`src/rtl/n64_poll_scheduler.sv`:
```
// Sequences periodic N64 controller polls with a per-transaction timeout, latches the
// button word, counts failures and auto-issues a controller reset when the link is down.
module n64_poll_scheduler #(
    parameter int PERIOD_W       = 24,
    parameter int TIMEOUT_CYCLES = 20000,
    parameter int MAX_FAILS      = 3,
    parameter int RESET_CYCLES   = 16
) (
    input  logic                clk,
    input  logic                reset,
    input  logic                run,
    input  logic [PERIOD_W-1:0] period,
    input  logic                poll_now,
    input  logic                reset_req,
    input  logic                poll_done,
    input  logic                poll_fail,
    input  logic [31:0]         button_data_in,
    output logic                poll_start,
    output logic                controller_reset,
    output logic [31:0]         button_data,
    output logic                data_valid,
    output logic                new_data,
    output logic                busy,
    output logic                link_down,
    output logic [7:0]          fail_count
);

    localparam int TW = $clog2(TIMEOUT_CYCLES + 1);
    localparam int RW = $clog2(RESET_CYCLES + 1);
    localparam logic [TW-1:0]       T_LAST     = TW'(TIMEOUT_CYCLES - 1);
    localparam logic [TW-1:0]       T_ONE      = TW'(1);
    localparam logic [RW-1:0]       R_LAST     = RW'(RESET_CYCLES - 1);
    localparam logic [RW-1:0]       R_ONE      = RW'(1);
    localparam logic [PERIOD_W-1:0] P_ONE      = PERIOD_W'(1);
    localparam logic [PERIOD_W-1:0] P_MAX      = '1;
    localparam logic [7:0]          FAIL_LIMIT = 8'(MAX_FAILS);

    typedef enum logic [1:0] {IDLE, POLL, WAIT, CRESET} state_t;

    state_t              state_q, state_d;
    logic [PERIOD_W-1:0] pcnt_q, pcnt_d;
    logic [TW-1:0]       tcnt_q, tcnt_d;
    logic [RW-1:0]       rcnt_q, rcnt_d;
    logic [7:0]          consec_q, consec_d;
    logic [7:0]          fail_count_q, fail_count_d;
    logic [31:0]         button_data_q, button_data_d;
    logic                data_valid_q, data_valid_d;
    logic                new_data_q, new_data_d;
    logic                link_down_q, link_down_d;
    logic                poll_start_q, poll_start_d;
    logic                controller_reset_q, controller_reset_d;
    logic                busy_q, busy_d;
    logic                pend_rst_q, pend_rst_d;
    logic                pend_poll_q, pend_poll_d;
    logic                fail_hit;
    logic                period_due;

    always_comb begin
        state_d       = state_q;
        pcnt_d        = (pcnt_q == P_MAX) ? pcnt_q : pcnt_q + P_ONE;
        tcnt_d        = (state_q == POLL) ? tcnt_q + T_ONE : tcnt_q;
        rcnt_d        = (state_q == CRESET) ? rcnt_q + R_ONE : rcnt_q;
        consec_d      = consec_q;
        fail_count_d  = fail_count_q;
        button_data_d = button_data_q;
        data_valid_d  = data_valid_q;
        link_down_d   = link_down_q;
        new_data_d    = 1'b0;
        // Requests that arrive while a sequence is in flight are remembered one-deep.
        pend_rst_d    = pend_rst_q  | (reset_req & (state_q != IDLE));
        pend_poll_d   = pend_poll_q | (poll_now  & (state_q != IDLE));
        fail_hit      = poll_fail | (tcnt_q == T_LAST);
        period_due    = run && (period != '0) && (pcnt_q >= period - P_ONE);

        case (state_q)
            IDLE: begin
                if (reset_req || pend_rst_q) begin
                    state_d = CRESET;
                end else if (poll_now || pend_poll_q || (run && (period != '0))) begin
                    state_d = POLL;
                end
            end
            POLL: begin
                if (fail_hit) begin
                    fail_count_d = (fail_count_q == 8'hFF) ? fail_count_q : fail_count_q + 8'd1;
                    if (consec_q + 8'd1 >= FAIL_LIMIT) begin
                        link_down_d  = 1'b1;
                        data_valid_d = 1'b0;
                        consec_d     = 8'd0;
                        state_d      = CRESET;
                    end else begin
                        consec_d = consec_q + 8'd1;
                        state_d  = WAIT;
                    end
                end else if (poll_done) begin
                    button_data_d = button_data_in;
                    new_data_d    = 1'b1;
                    data_valid_d  = 1'b1;
                    consec_d      = 8'd0;
                    link_down_d   = 1'b0;
                    state_d       = WAIT;
                end
            end
            WAIT: begin
                if (pend_rst_q) begin
                    state_d = CRESET;
                end else if (!run && !pend_poll_q) begin
                    state_d = IDLE;
                end else if (pend_poll_q || period_due) begin
                    state_d = POLL;
                end else if (run && (period == '0)) begin
                    state_d = IDLE;
                end
            end
            CRESET: begin
                if (rcnt_q == R_LAST) begin
                    state_d = WAIT;
                    pcnt_d  = '0;
                end
            end
            default: state_d = IDLE;
        endcase

        if ((state_d == POLL) && (state_q != POLL)) begin
            pcnt_d      = '0;
            tcnt_d      = '0;
            pend_poll_d = 1'b0;
        end
        if ((state_d == CRESET) && (state_q != CRESET)) begin
            rcnt_d       = '0;
            data_valid_d = 1'b0;
            pend_rst_d   = 1'b0;
        end

        poll_start_d       = (state_d == POLL) && (state_q != POLL);
        controller_reset_d = (state_d == CRESET);
        busy_d             = (state_d != IDLE);
    end

    always_ff @(posedge clk) begin
        if (reset) begin
            state_q            <= IDLE;
            pcnt_q             <= '0;
            tcnt_q             <= '0;
            rcnt_q             <= '0;
            consec_q           <= 8'd0;
            fail_count_q       <= 8'd0;
            button_data_q      <= 32'd0;
            data_valid_q       <= 1'b0;
            new_data_q         <= 1'b0;
            link_down_q        <= 1'b0;
            poll_start_q       <= 1'b0;
            controller_reset_q <= 1'b0;
            busy_q             <= 1'b0;
            pend_rst_q         <= 1'b0;
            pend_poll_q        <= 1'b0;
        end else begin
            state_q            <= state_d;
            pcnt_q             <= pcnt_d;
            tcnt_q             <= tcnt_d;
            rcnt_q             <= rcnt_d;
            consec_q           <= consec_d;
            fail_count_q       <= fail_count_d;
            button_data_q      <= button_data_d;
            data_valid_q       <= data_valid_d;
            new_data_q         <= new_data_d;
            link_down_q        <= link_down_d;
            poll_start_q       <= poll_start_d;
            controller_reset_q <= controller_reset_d;
            busy_q             <= busy_d;
            pend_rst_q         <= pend_rst_d;
            pend_poll_q        <= pend_poll_d;
        end
    end

    assign poll_start       = poll_start_q;
    assign controller_reset = controller_reset_q;
    assign button_data      = button_data_q;
    assign data_valid       = data_valid_q;
    assign new_data         = new_data_q;
    assign busy             = busy_q;
    assign link_down        = link_down_q;
    assign fail_count       = fail_count_q;

endmodule

```
`config.mk`:
```
export PLATFORM = asap7
export DESIGN_NAME = n64_poll_scheduler
export DESIGN_NICKNAME = d
export VERILOG_FILES = /design/src/rtl/n64_poll_scheduler.sv
export SDC_FILE = /design/constraint.sdc
export NUM_CORES = 1
export LEC_CHECK = 0
export BUFFER_PORTS_ARGS = -buffer_cell BUFx2_ASAP7_75t_R
export CAP_MARGIN = 15
export CORE_ASPECT_RATIO = 0.8
export CORE_MARGIN = 1.5
export CORE_UTILIZATION = 45
export CORNER = BC
export CTS_CLUSTER_DIAMETER = 5
export DETAILED_ROUTE_END_ITERATION = 8
export PLACE_DENSITY = 0.68
export SLEW_MARGIN = 30
export SYNTH_ARGS = -nofsm -noshare
export SYNTH_HDL_FRONTEND = slang
export SYNTH_SLANG_ARGS = --single-unit
```
`constraint.sdc`:
```
# times in ps, capacitances in fF
create_clock -name clk -period 370 [get_ports clk]
set_input_delay 0 -clock clk [delete_from_list [all_inputs] [get_ports clk]]
set_output_delay 0 -clock clk [all_outputs]
set_load 1 [all_outputs]
```
# [Yosys cells after proc, flatten, opt, wreduce, memory -nomap -nowiden]
# Cells that the tools add are included.
[totals] romBits=0 n_memories=0 input_bits=63 latchBits=0 regBits=102 output_inout_bits=46 ramBits=0
[op_classes] eq_ne=12 n_shift=0 n_div=0 mul=0 bitwise=8 muxes=24 n_lt_le_gt_ge=2 add_sub_neg=6 n_reduce_logical=25
[op_table] op="$mux W24" n=3
[op_table] op="$add A24 B1 Y24 const B" n=1
[op_table] op="$eq A24 B24 Y1 const B" n=1
[op_table] op="$ge A24 B24 Y1" n=1
[op_table] op="$logic_not A24 Y1" n=1
[op_table] op="$mux W8" n=3
[op_table] op="$reduce_bool A24 Y1" n=1
[op_table] op="$sub A24 B1 Y24 const B" n=1
[op_table] op="$mux W2" n=9
[op_table] op="$add A8 B1 Y8 const B" n=2
[op_table] op="$add A15 B1 Y15 const B" n=1
[op_table] op="$eq A15 B15 Y1 const B" n=1
[op_table] op="$reduce_and A3 Y1" n=3
[op_table] op="$eq A8 B8 Y1 const B" n=1
[op_table] op="$ge A8 B2 Y1 const B" n=1
[op_table] op="$mux W1" n=8
[op_table] op="$pmux W2 S4" n=1
[op_table] op="$eq A2 B2 Y1 const B" n=3
[op_table] op="$logic_and A1 B1 Y1" n=6
[op_table] op="$reduce_bool A2 Y1" n=3
[op_table] op="$add A5 B1 Y5 const B" n=1
[op_table] op="$eq A5 B4 Y1 const B" n=1
[op_table] op="$eq A2 B1 Y1 const B" n=2
[op_table] op="$logic_or A1 B1 Y1" n=4
[op_table] op="10 further kinds" n=18

# [Depth between registers and ports, before layout]
# Gate-level depths: netlist of the first run.
[depth] depth_word=11 ltp_mapped=13 mapped_depth_nobuf=10

# [Worst setup path after synthesis of the first run]
# No wires, ideal clock.
[synth_path] kind="input -> register" startpoint="input port period[4]" endpoint="register pcnt_q[0]" setup_ps=10.1 path_slack_ps=15.6 t_arrival_ps=344.3 path_buffers=3 required_ps=359.9 path_stages=13 path_cell_list="OR5x1 BUFx4f OR5x1 BUFx6f OA211x2 AO221x1 OR4x1 OR3x1 OA211x2 OA211x2 OR5x1 BUFx3 OA211x2"
[synth_via] elab_chain_cells=11 elab_cells_between_ends=19 classes_between="1 x add/sub; 1 x order compare; 1 x eq/ne; 7 x mux; 9 x reduce/logical"
[synth_rtl] element="from (decl)" line_no="12" text="input logic [PERIOD_W-1:0] period,"
[synth_rtl] element="$sub A24 B1 Y24 or $reduce_bool A24 Y1 (tied branches)" line_no="73, 79"
[synth_rtl] element="$ge A24 B24 Y1 or $logic_and A1 B1 Y1 (tied branches)" line_no="73, 79"
[synth_rtl] element="$logic_and A1 B1 Y1" line_no="73" text="period_due = run && (period != '0) && (pcnt_q >= period - P_ONE);"
[synth_rtl] element="$logic_or A1 B1 Y1" line_no="109" text="end else if (pend_poll_q || period_due) begin"
[synth_rtl] element="$mux W2" line_no="109"
[synth_rtl] element="$mux W2" line_no="107" text="end else if (!run && !pend_poll_q) begin"
[synth_rtl] element="$mux W2" line_no="105" text="if (pend_rst_q) begin"
[synth_rtl] element="$pmux W2 S4 *" line_no="75" text="case (state_q)"
[synth_rtl] element="$eq A2 B1 Y1 *" line_no="124" text="if ((state_d == POLL) && (state_q != POLL)) begin"
[synth_rtl] element="$logic_and A1 B1 Y1 *" line_no="124"
[synth_rtl] element="$reduce_or A2 Y1 (no source line) *"
[synth_rtl] element="to (signal assigned)" line_no="159" text="pcnt_q <= pcnt_d;"
[synth_rtl] element="to (decl)" line_no="41" text="logic [PERIOD_W-1:0] pcnt_q, pcnt_d;"
# Mark *: on every way between the ends. The rest lies on a longest branch, timed or not.
# A chain may end at the register's enable or synchronous reset.

# [Worst setup path in the final report of the first run]
[layout_path] startpoint="register pcnt_q[12]" endpoint="register pcnt_q[15]"
[layout_via] elab_chain_cells=10 elab_cells_between_ends=15 classes_between="1 x add/sub; 1 x order compare; 2 x eq/ne; 7 x mux; 4 x reduce/logical"
[layout_rtl] element="$ge A24 B24 Y1" line_no="73"
[layout_rtl] element="$logic_and A1 B1 Y1" line_no="73"
[layout_rtl] element="$logic_or A1 B1 Y1" line_no="109"
[layout_rtl] element="$mux W2" line_no="109"
[layout_rtl] element="$mux W2" line_no="107"
[layout_rtl] element="$mux W2" line_no="105"
[layout_rtl] element="$pmux W2 S4" line_no="75"
[layout_rtl] element="$eq A2 B1 Y1" line_no="124"
[layout_rtl] element="$logic_and A1 B1 Y1" line_no="124"
[layout_rtl] element="$reduce_or A2 Y1 (no source line)"
# Parallel ways exist; a longest one is shown, timed or not.

==> impl_metrics.ini, run 1 <==
[run_status]
status = completed

[floorplan]
io_pins = 109
dieHeight_um = 14.9
coreArea_sq_um = 172
initial_core_util_pct = 46.4
fp.dieArea_sq_um = 267
rows = 43
die_w_um = 17.9

[setup_path]
critPathMaxStageDelay_ps = 56
cpMostUsedCell = OR2x2
cp_num_buf_inv = 0
crit_required_ps = 414
path_class = reg -> reg
cp.arrival_ps = 372
endpoint_kind = flop
start_kind = flop
cp_slowest_cell = DFFHQNx1
path_cells = OR2x2, OR4x1, NOR3x1, OR4x1, OR2x2, OR5x1, OR2x2, OR3x1, XNOR2x2, AND3x1
crit_family = simple AND/OR/NAND/NOR gates
path_max_fanout = 7

[route]
firstDrtPassIters = 4
post_drt_via_cell_ratio = 6.95
drt_iter0_markers = 101
wl_um = 1750
drtAntennaViolNets = 0
avgRoutedWirePerCell_um = 1.88
num_vias = 6447
drc = 0

[global_route]
grt_pass1_vias = 6147
grt_usage_pct = 7.69
grt_overflow = 0
grt_max_degree = 34
grt_pass1_wl_um = 2810

[pwr]
p_leak_nw = 63.8
p_clk_share_pct = 22.0
comb_power_share_pct = 35.8
p_int_mw = 0.804
netSwitchingPower_mw = 0.407
p_per_area_nw_per_um2 = 12200
p_sw_share_pct = 33.6
ir_drop_uv = 6020
p_seq_share_pct = 42.2

[sta]
rsz0062_at_grt = no
maxSlewHeadroom_pct = 57.8
fin_tns_setup_ps = 0
max_slew.worst_pin.slew_ps = 135
skew_ps = 3.67
hold_violations = 0
finalMaxSlewViolations = 0
min_period_ps = 328
setup_viol = 0
timing.fmax_mhz = 3050
fin_crit_sh_pct = 88.7

[clocking]
cts_sinks = 96
cts_max_path_buffers = 2
path_clk_slew_ps = 22
postCtsSetupBuffers = 0
clockRootBuffer = BUFx4
cts_htree_levels = 3
cts_buffers = 9
clk_latency_ps = 49
cts_tree = built

[logic_synthesis]
synth_cells = 632
synth_ff_type = DFFHQNx1
ys_ff_latch = 96
synthArstFlopShare_pct = 0
syn_area_sq_um = 80.0
avgSynthCellArea_sq_um = 0.127
yosysWarnings = 1
synth-seq-area-share_pct = 35.0
yosysUniqueCellTypes = 35
syn-num-nets = 695

[run]
maxCapViolCount = 0

[min_path]
hold_class = in -> reg

[placed_design]
gp_congestion = 0.529
portBuffers = 108
dp_hpwl_um = 1250

[cells_and_area]
num-nets-final = 899
n_antenna_cell = 0
final_layout_size_suffix_gt1_share_pct = 49.1
syn2layout_area_growth_pct = 23.9
post-route-util_pct = 57.5
[tightest hold or removal path: stages]
cell and delay [ps]:
BUFx2 10, BUFx2 14, INVx1 10, OAI21x1 6
OA211x2 23
[Yosys cell counts (2+ instances only)]
cell,instances,share of area [%]
OR5x1,14,2.0
XNOR2x2,26,5.2
AO21x1,15,1.6
NAND2x1,48,5.2
DFFHQNx1,96,35
XOR2x2,18,3.6
OAI21x1,26,3.8
AND3x1,34,3.7
AND4x1,19,2.4
OR4x1,21,2.7
MAJx2,2,0.33
OA211x2,46,6.7
OA21x2,28,3.6
AO221x1,2,0.36
AOI21x1,9,1.3
INVx1,74,4.0
AND2x2,12,1.3
NOR3x1,8,1.6
AO211x2,2,0.58
OA22x2,3,0.55
OR2x2,28,3.1
AO22x1,2,0.33
NOR2x1,23,2.5
BUFx2,33,3.0
OR3x1,33,3.6
[per-stage QoR]
stage / std cells / total power, mW / hold slack (ps) / instance area (sq um) / worst slack (ps)
after CTS: 927 / 1.21 / 0.271 / 99.1 / 43.6
after detailed placement: 804 / 0.920 / 22.5 / 89.1 / 8.99
after global routing: 927 / 1.25 / 1.58 / 99.1 / 32.8
after floorplan: 632 / 0.842 / 11.1 / 80.0 / 15.6
final: 927 / 1.21 / 2.53 / 99.1 / 41.9
after global placement: 804 / 0.915 / 22.5 / 89.1 / 13.2
[layout make-up]
cell class,instances,area (sq um)
Sequential cell,96,28.0
Clock inverter,4,0.569
Tap cell,86,2.51
Clock buffer,12,1.71
Timing Repair Buffer,229,17.1
Fill cell,839,73.3
Inverter,74,3.24
Multi-Input combinational cell,426,46.1
[cells in the final DEF (no fill, tap or decap), types with 23 or more instances in the layout]
| cell | Yosys | layout |
|---|---|---|
| BUFx2 | 33 | 215 |
| DFFHQNx1 | 96 | 96 |
| INVx1 | 74 | 74 |
| NAND2x1 | 48 | 48 |
| OA211x2 | 46 | 46 |
| AND3x1 | 34 | 34 |
| OR3x1 | 33 | 33 |
| OR2x2 | 28 | 28 |
| OA21x2 | 28 | 28 |
| XNOR2x2 | 26 | 26 |
| OAI21x1 | 26 | 26 |
| NOR2x1 | 23 | 23 |
[state kept, by name (all words and copies together), names as in the netlist]
signal,cells
button_data,32
pcnt_q,24
tcnt_q,15
fail_count,8
rcnt_q,5
consec_q,2
state_q,2
busy,1
controller_reset,1
data_valid,1
link_down,1
new_data,1
pend_poll_q,1
pend_rst_q,1
poll_start,1
[metal layers]
layer | vias up | wire (um) | GRT usage (%)
M1 | 2603 | - | -
M2 | 3506 | 720 | 17.9
M3 | 286 | 852 | 15.7
M4 | 52 | 129 | 2.02
M5 | 0 | 43 | 1.65
M6 | 0 | 0 | 0
M7 | - | 0 | 0
[power by group through the flow]
| stage | logic, mW | registers, mW | clock network, mW |
|---|---|---|---|
| finish | 0.433 | 0.511 | 0.267 |
| global route | 0.454 | 0.514 | 0.280 |
| CTS | 0.431 | 0.510 | 0.271 |
| detailed placement | 0.393 | 0.527 | 0 |
| global placement | 0.389 | 0.526 | 0 |
| floorplan | 0.330 | 0.512 | 0 |
[timing repair]
item | CTS | global route
hold buffers | 107 | 0
gates resized for setup | 0 | 0
hold endpoints to repair | 46 | 0
[final timing paths]
path | depth (start not counted) | slack (ps) | endpoint | from
min | 5 | 3 | pend_rst_q | reset_req
max reg2reg | 10 | 42 | pcnt_q[15] | pcnt_q[12]
min reg2reg | 2 | 48 | tcnt_q[5] | tcnt_q[5]
max | 10 | 42 | pcnt_q[15] | pcnt_q[12]
[cell families (layout without fill, tap and decap cells)]
logic type | count (synthesis) | after routing | synth area share, %
XOR/XNOR | 45 | 45 | 9.03
adder cells (fa/ha/maj) | 2 | 2 | 0.328
flip-flops | 96 | 96 | 35.0
AND/OR/NAND/NOR | 241 | 241 | 28.3
buffers and inverters | 110 | 319 | 7.49
AO/OA/AOI/OAI | 138 | 138 | 19.8
(Power assumes the default switching activity.)
==> run 2, diff against run 1 <==
Settings changed: ABC_AREA set to 1, PLACE_DENSITY 0.68 to 0.67.
==> impl_metrics.ini, run 2 <==
[min_path]
hold_class = in -> reg
whs_endpoint = button_data[7]
hold-path-cell-count = 5
hp-start = button_data_in[7]

[floorplan]
initial_core_util_pct = 46.3
coreArea_sq_um = 206
rows = 47
die_w_um = 19.3
fp.dieArea_sq_um = 308
io_pins = 109
dieHeight_um = 16.0

[logic_synthesis]
yosysUniqueCellTypes = 28
synth_cells = 821
yosysTopAreaCell = DFFHQNx1
synth.top_cell.area_share_pct = 29.4
synthArstFlopShare_pct = 0
synth.area.top_cells = DFFHQNx1 (29%), NOR2x1 (11%), NAND2x1 (9.9%), OAI21x1 (7.6%), INVx1 (6.8%)
syn-num-nets = 884
synth.most_common_cell = INVx1
yosysWarnings = 1
synth-seq-area-share_pct = 29.4
synth_ff_type = DFFHQNx1
ys_ff_latch = 96
synth_common_cells = INVx1 (148), NOR2x1 (116), NAND2x1 (108)
avgSynthCellArea_sq_um = 0.116
syn_area_sq_um = 95.2

[route]
avgRoutedWirePerCell_um = 1.65
firstDrtPassIters = 3
num_vias = 7112
drt_iter0_markers = 162
wl_um = 1900
post_drt_via_cell_ratio = 6.20
drtAntennaViolNets = 0
drc = 0

[sta]
max_slew.worst_pin.slew_ps = 92.0
maxSlewHeadroom_pct = 71.2
fin_tns_setup_ps = 0
fin_crit_sh_pct = 87.2
setup_viol = 0
min_period_ps = 323
finalMaxSlewViolations = 0
skew_ps = 4.78
timing.fmax_mhz = 3100
hold_violations = 0
rsz0062_at_grt = no

[clocking]
cts_sinks = 96
cts_buffers = 9
postCtsSetupBuffers = 0
cts_htree_levels = 3
cts_max_path_buffers = 2
cts_tree = built
clk_latency_ps = 52
path_clk_slew_ps = 25
post_cts_resized = 0
hold_buffers = 114
clockRootBuffer = BUFx4

[cells_and_area]
final_cell_mix = BUFx2 (229), INVx1 (148), NOR2x1 (116)
n_antenna_cell = 0
syn2layout_area_growth_pct = 21.9
final_layout_size_suffix_gt1_share_pct = 36.9
multi_input_area_sq_um = 58.6
fill_cells = 1082
register_area_sq_um = 28.0
num-nets-final = 1111
final_common_cell = BUFx2
largest_register_ffs = 32

[pwr]
p_seq_share_pct = 41.8
p_per_area_nw_per_um2 = 10500
p_sw_share_pct = 37.9
p_clk_share_pct = 19.9
p_total_mw = 1.22
p_leak_nw = 72.5
ir_drop_uv = 4270
p_int_mw = 0.756
comb_power_share_pct = 38.4
netSwitchingPower_mw = 0.461

[setup_path]
cpMostUsedCell = AND3x1
path_max_fanout = 8
endpoint_kind = flop
crit_required_ps = 419
critPathMaxStageDelay_ps = 48
path_class = reg -> reg
reg2reg_to = pcnt_q[13]
cp_slowest_cell = DFFHQNx1
r2r_cells = 13
regToRegStartpoint = pcnt_q[6]
start_kind = flop
cp.arrival_ps = 372
path_cells = INVx1, AND4x1, AND4x1, AND3x1, AND2x2, NOR2x1, AND3x1, NAND2x1, INVx1, AND3x1, AND2x2, OAI21x1, NOR2x1
regToRegSetupSlack_ps = 47

[run]
maxCapViolCount = 0

[global_route]
grt_pass1_vias = 6895
grt_usage_pct = 7.54
grt_max_degree = 52
grt_pass1_wl_um = 3090
grt_overflow = 0

[placed_design]
dp_hpwl_um = 1450
gp_congestion = 0.548
portBuffers = 108

[run_status]
status = completed
run 2: changes by cell type after synthesis, sizes merged, moves of 26 or more:
cell / delta
NOR2: +111
INV: +75
NAND2: +65
OAI21: +36
OR3: -33
OR2: -28
AOI21: +26
run 2: logic make-up (layout without fill, tap and decap cells):
| group | count (synthesis) | after routing | synth area share (%) |
|---|---|---|---|
| AOI/OAI and AO/OA | 175 | 175 | 20.6 |
| xor gates and xnor gates | 33 | 33 | 5.56 |
| buffers and inverters | 173 | 405 | 9.10 |
| DFF | 96 | 96 | 29.4 |
| and+or+nand+nor | 344 | 344 | 35.4 |
run 2: routing by layer:
layer	GRT usage (%)	part of all wire [%]	wire, um	up-vias
M7	0	0	0	-
M6	0	0	0	0
M5	2.51	4.8	91	0
M4	1.92	6.3	119	93
M3	14.6	46	876	259
M2	17.6	43	808	3715
M1	-	-	-	3045
run 2: power by group through the flow:
stage / sequential (mW) / combinational [mW] / clock, mW
5_1_grt: 0.512 / 0.491 / 0.256
3_3_place_gp: 0.526 / 0.426 / 0
2_1_floorplan: 0.520 / 0.351 / 0
6_report: 0.509 / 0.467 / 0.242
3_5_place_dp: 0.525 / 0.426 / 0
4_1_cts: 0.509 / 0.465 / 0.246
run 2: how the worst max path moves through the flow:
| stage | start | end | slack [ps] | depth (start not counted) |
|---|---|---|---|---|
| floorplan | pcnt_q[7] | pcnt_q[13] | 66 | 14 |
| global placement | period[0] | pcnt_q[4] | 30 | 20 |
| detailed placement | period[0] | pcnt_q[4] | 27 | 20 |
| CTS | pcnt_q[6] | pcnt_q[13] | 47 | 13 |
| global route | pcnt_q[6] | pcnt_q[13] | 34 | 13 |
| finish | pcnt_q[6] | pcnt_q[13] | 47 | 13 |
run 2: final cells by class:
type                            instances  area share (%)
Timing Repair Buffer                  240            15.3
Inverter                              149            5.63
Clock buffer                            9           0.792
Clock inverter                          7            1.27
Tap cell                               94            2.36
Sequential cell                        96            24.1
Multi-Input combinational cell        552            50.5
run 2: critical path, delay by kind of cell (launching register included):
kind / cells / cell delay (ps)
buffers and inverters: 2 / 35
flip-flops: 1 / 48
AND/OR/NAND/NOR: 10 / 224
AO/OA/AOI/OAI: 1 / 9
run 2: stage by stage:
stage	instances	utilization, %	cell area, sq um	hold WS, ps	worst slack [ps]
floorplan	821	-	95.2	11.1	66.2
finish	1147	56.4	116	1.76	47.3
detailed placement	1010	51.0	105	22.5	27.3
global placement	1010	51.0	105	22.4	29.7
CTS	1140	56.2	116	0.0430	47.2
global route	1147	56.4	116	0.0178	34.4
==> run 3, diff against run 2 <==
Settings changed: CORE_UTILIZATION 45 to 53, PLACE_DENSITY 0.67 to 0.79.
Clock period 370 ps to 287 ps, I/O delays scaled along.
==> impl_metrics.ini, run 3 (synthesis results as in run 2) <==
[route]
wl_m4_um = 168
avgRoutedWirePerCell_um = 1.72
wl_m3_um = 1060
drt_iter0_markers = 129
drtAntennaViolNets = 0
num_vias = 7866
post_drt_via_cell_ratio = 6.41
firstDrtPassIters = 4
drc = 0
drt-m2-wl_um = 778
wl_um = 2110

[placed_design]
portBuffers = 108
dp_hpwl_um = 1510
gp_congestion = 0.570

[cells_and_area]
largest_register_ffs = 32
final_layout_size_suffix_gt1_share_pct = 43.2
final_cell_mix = BUFx2 (212), INVx1 (143), NOR2x1 (111)
final_common_cell = BUFx2
n_antenna_cell = 0
post-route-util_pct = 71.5
syn2layout_area_growth_pct = 30.5
num-nets-final = 1201

[sta]
min_period_ps = 289
fin_hold_ws_ps = 2.78
rsz0062_at_grt = yes
finalMaxSlewViolations = 0
setup_viol = 12
maxSlewHeadroom_pct = 64.1
fin_crit_sh_pct = 101
hold_violations = 0
max_slew.worst_pin.slew_ps = 115
timing.fmax_mhz = 3460
skew_ps = 3.81
fin_ws_ps = -2.33

[global_route]
grt_pass1_wl_um = 3400
grt_pass1_vias = 7506
grt_overflow = 0
grt_max_degree = 67
grt_usage_pct = 9.42

[clocking]
cts_tree = built
cts_htree_levels = 3
cts_sinks = 96
path_clk_slew_ps = 23
clockRootBuffer = BUFx4
cts_buffers = 9
clk_latency_ps = 50
cts_max_path_buffers = 2

[setup_path]
cp.arrival_ps = 331
crit_required_ps = 329
regToRegStartpoint = tcnt_q[0]
path_max_fanout = 8
start_kind = flop
path_class = reg -> reg
endpoint_kind = flop
startpoint = tcnt_q[0]

[pwr]
p_leak_nw = 83.0
p_per_area_nw_per_um2 = 13400
ir_drop_uv = 8140

[min_path]
hold_class = in -> reg
hp-start = poll_now

[run_status]
violations = setup timing
status = finished with violations

[floorplan]
dieHeight_um = 15.0
rows = 43
io_pins = 109
initial_core_util_pct = 54.8
die_w_um = 18.0
fp.dieArea_sq_um = 269
coreArea_sq_um = 174

[run]
maxCapViolCount = 0
## run 3: cell count changes in the layout (fill, tap and decap cells not counted), moves of 5 or more
cell / delta
NOR2x2: +5
BUFx3: +100
INVx1: -5
BUFx2: -17
NOR2x1: -5
BUFx6f: +5
INVx2: +5
## run 3: power breakdown
| part | leakage [nW] | switching (mW) | internal [mW] |
|---|---|---|---|
| Sequential | 15.8 | 0.0481 | 0.605 |
| Combinational | 66.0 | 0.373 | 0.347 |
| Clock | 1.24 | 0.180 | 0.116 |
| Total | 83.0 | 0.601 | 1.07 |
## run 3: metrics by stage
stage	power (mW)	worst slack (ps)	cells	TNS, ps	area [sq um]
after floorplan	1.12	-12.2	821	-338	95.3
after global placement	1.28	-20.6	1097	-793	113
after detailed placement	1.28	-26.7	1097	-1060	113
after CTS	1.60	-0.972	1216	-1.56	122
after global routing	1.71	-6.80	1228	-139	124
final	1.67	-2.33	1228	-14.3	124
## run 3: final cells by class
cell class	count	area, sq um
Tap cell	86	2.51
Sequential cell	96	28.0
Timing Repair Buffer	330	26.3
Inverter	149	6.60
Multi-Input combinational cell	552	59.1
Clock buffer	11	1.27
Clock inverter	4	0.335
Fill cell	845	49.5
## run 3: path summary, 6_finish.rpt
kind | cells past startpoint | slack [ps] | end
max | 12 | -2 | tcnt_q[7]
min | 6 | 3 | pend_poll_q
max reg2reg | 12 | -2 | tcnt_q[7]
min reg2reg | 1 | 36 | fail_count[6]
## run 3: what timing repair did
action | 4_1_cts | 5_1_grt
endpoints found under the setup margin | 7 | 47
gates cloned | 0 | 2
pin swaps | 0 | 15
hold buffers | 104 | 0
endpoints found under the hold margin | 42 | 0
setup buffers | 0 | 10
resized for setup | 1 | 15
## run 3: worst max-delay path: stages, from the launching register on
cell      delay, ps
DFFHQNx1         46
NOR2x1           15
AND3x1           24
AND5x1           31
NAND2x1          14
NAND2x1          15
AO21x1           21
AO21x2           19
AOI21x1          10
NAND2x1          14
OAI21x1          22
BUFx10           31
NOR2x2            9
## run 3: metal layers
metal	GRT usage (%)	vias up	share of wire, %
M7	0	-	0
M6	0	0	0
M5	3.14	0	5.0
M4	2.05	118	8.0
M3	19.9	398	50
M2	20.4	4126	37
M1	-	3224	-
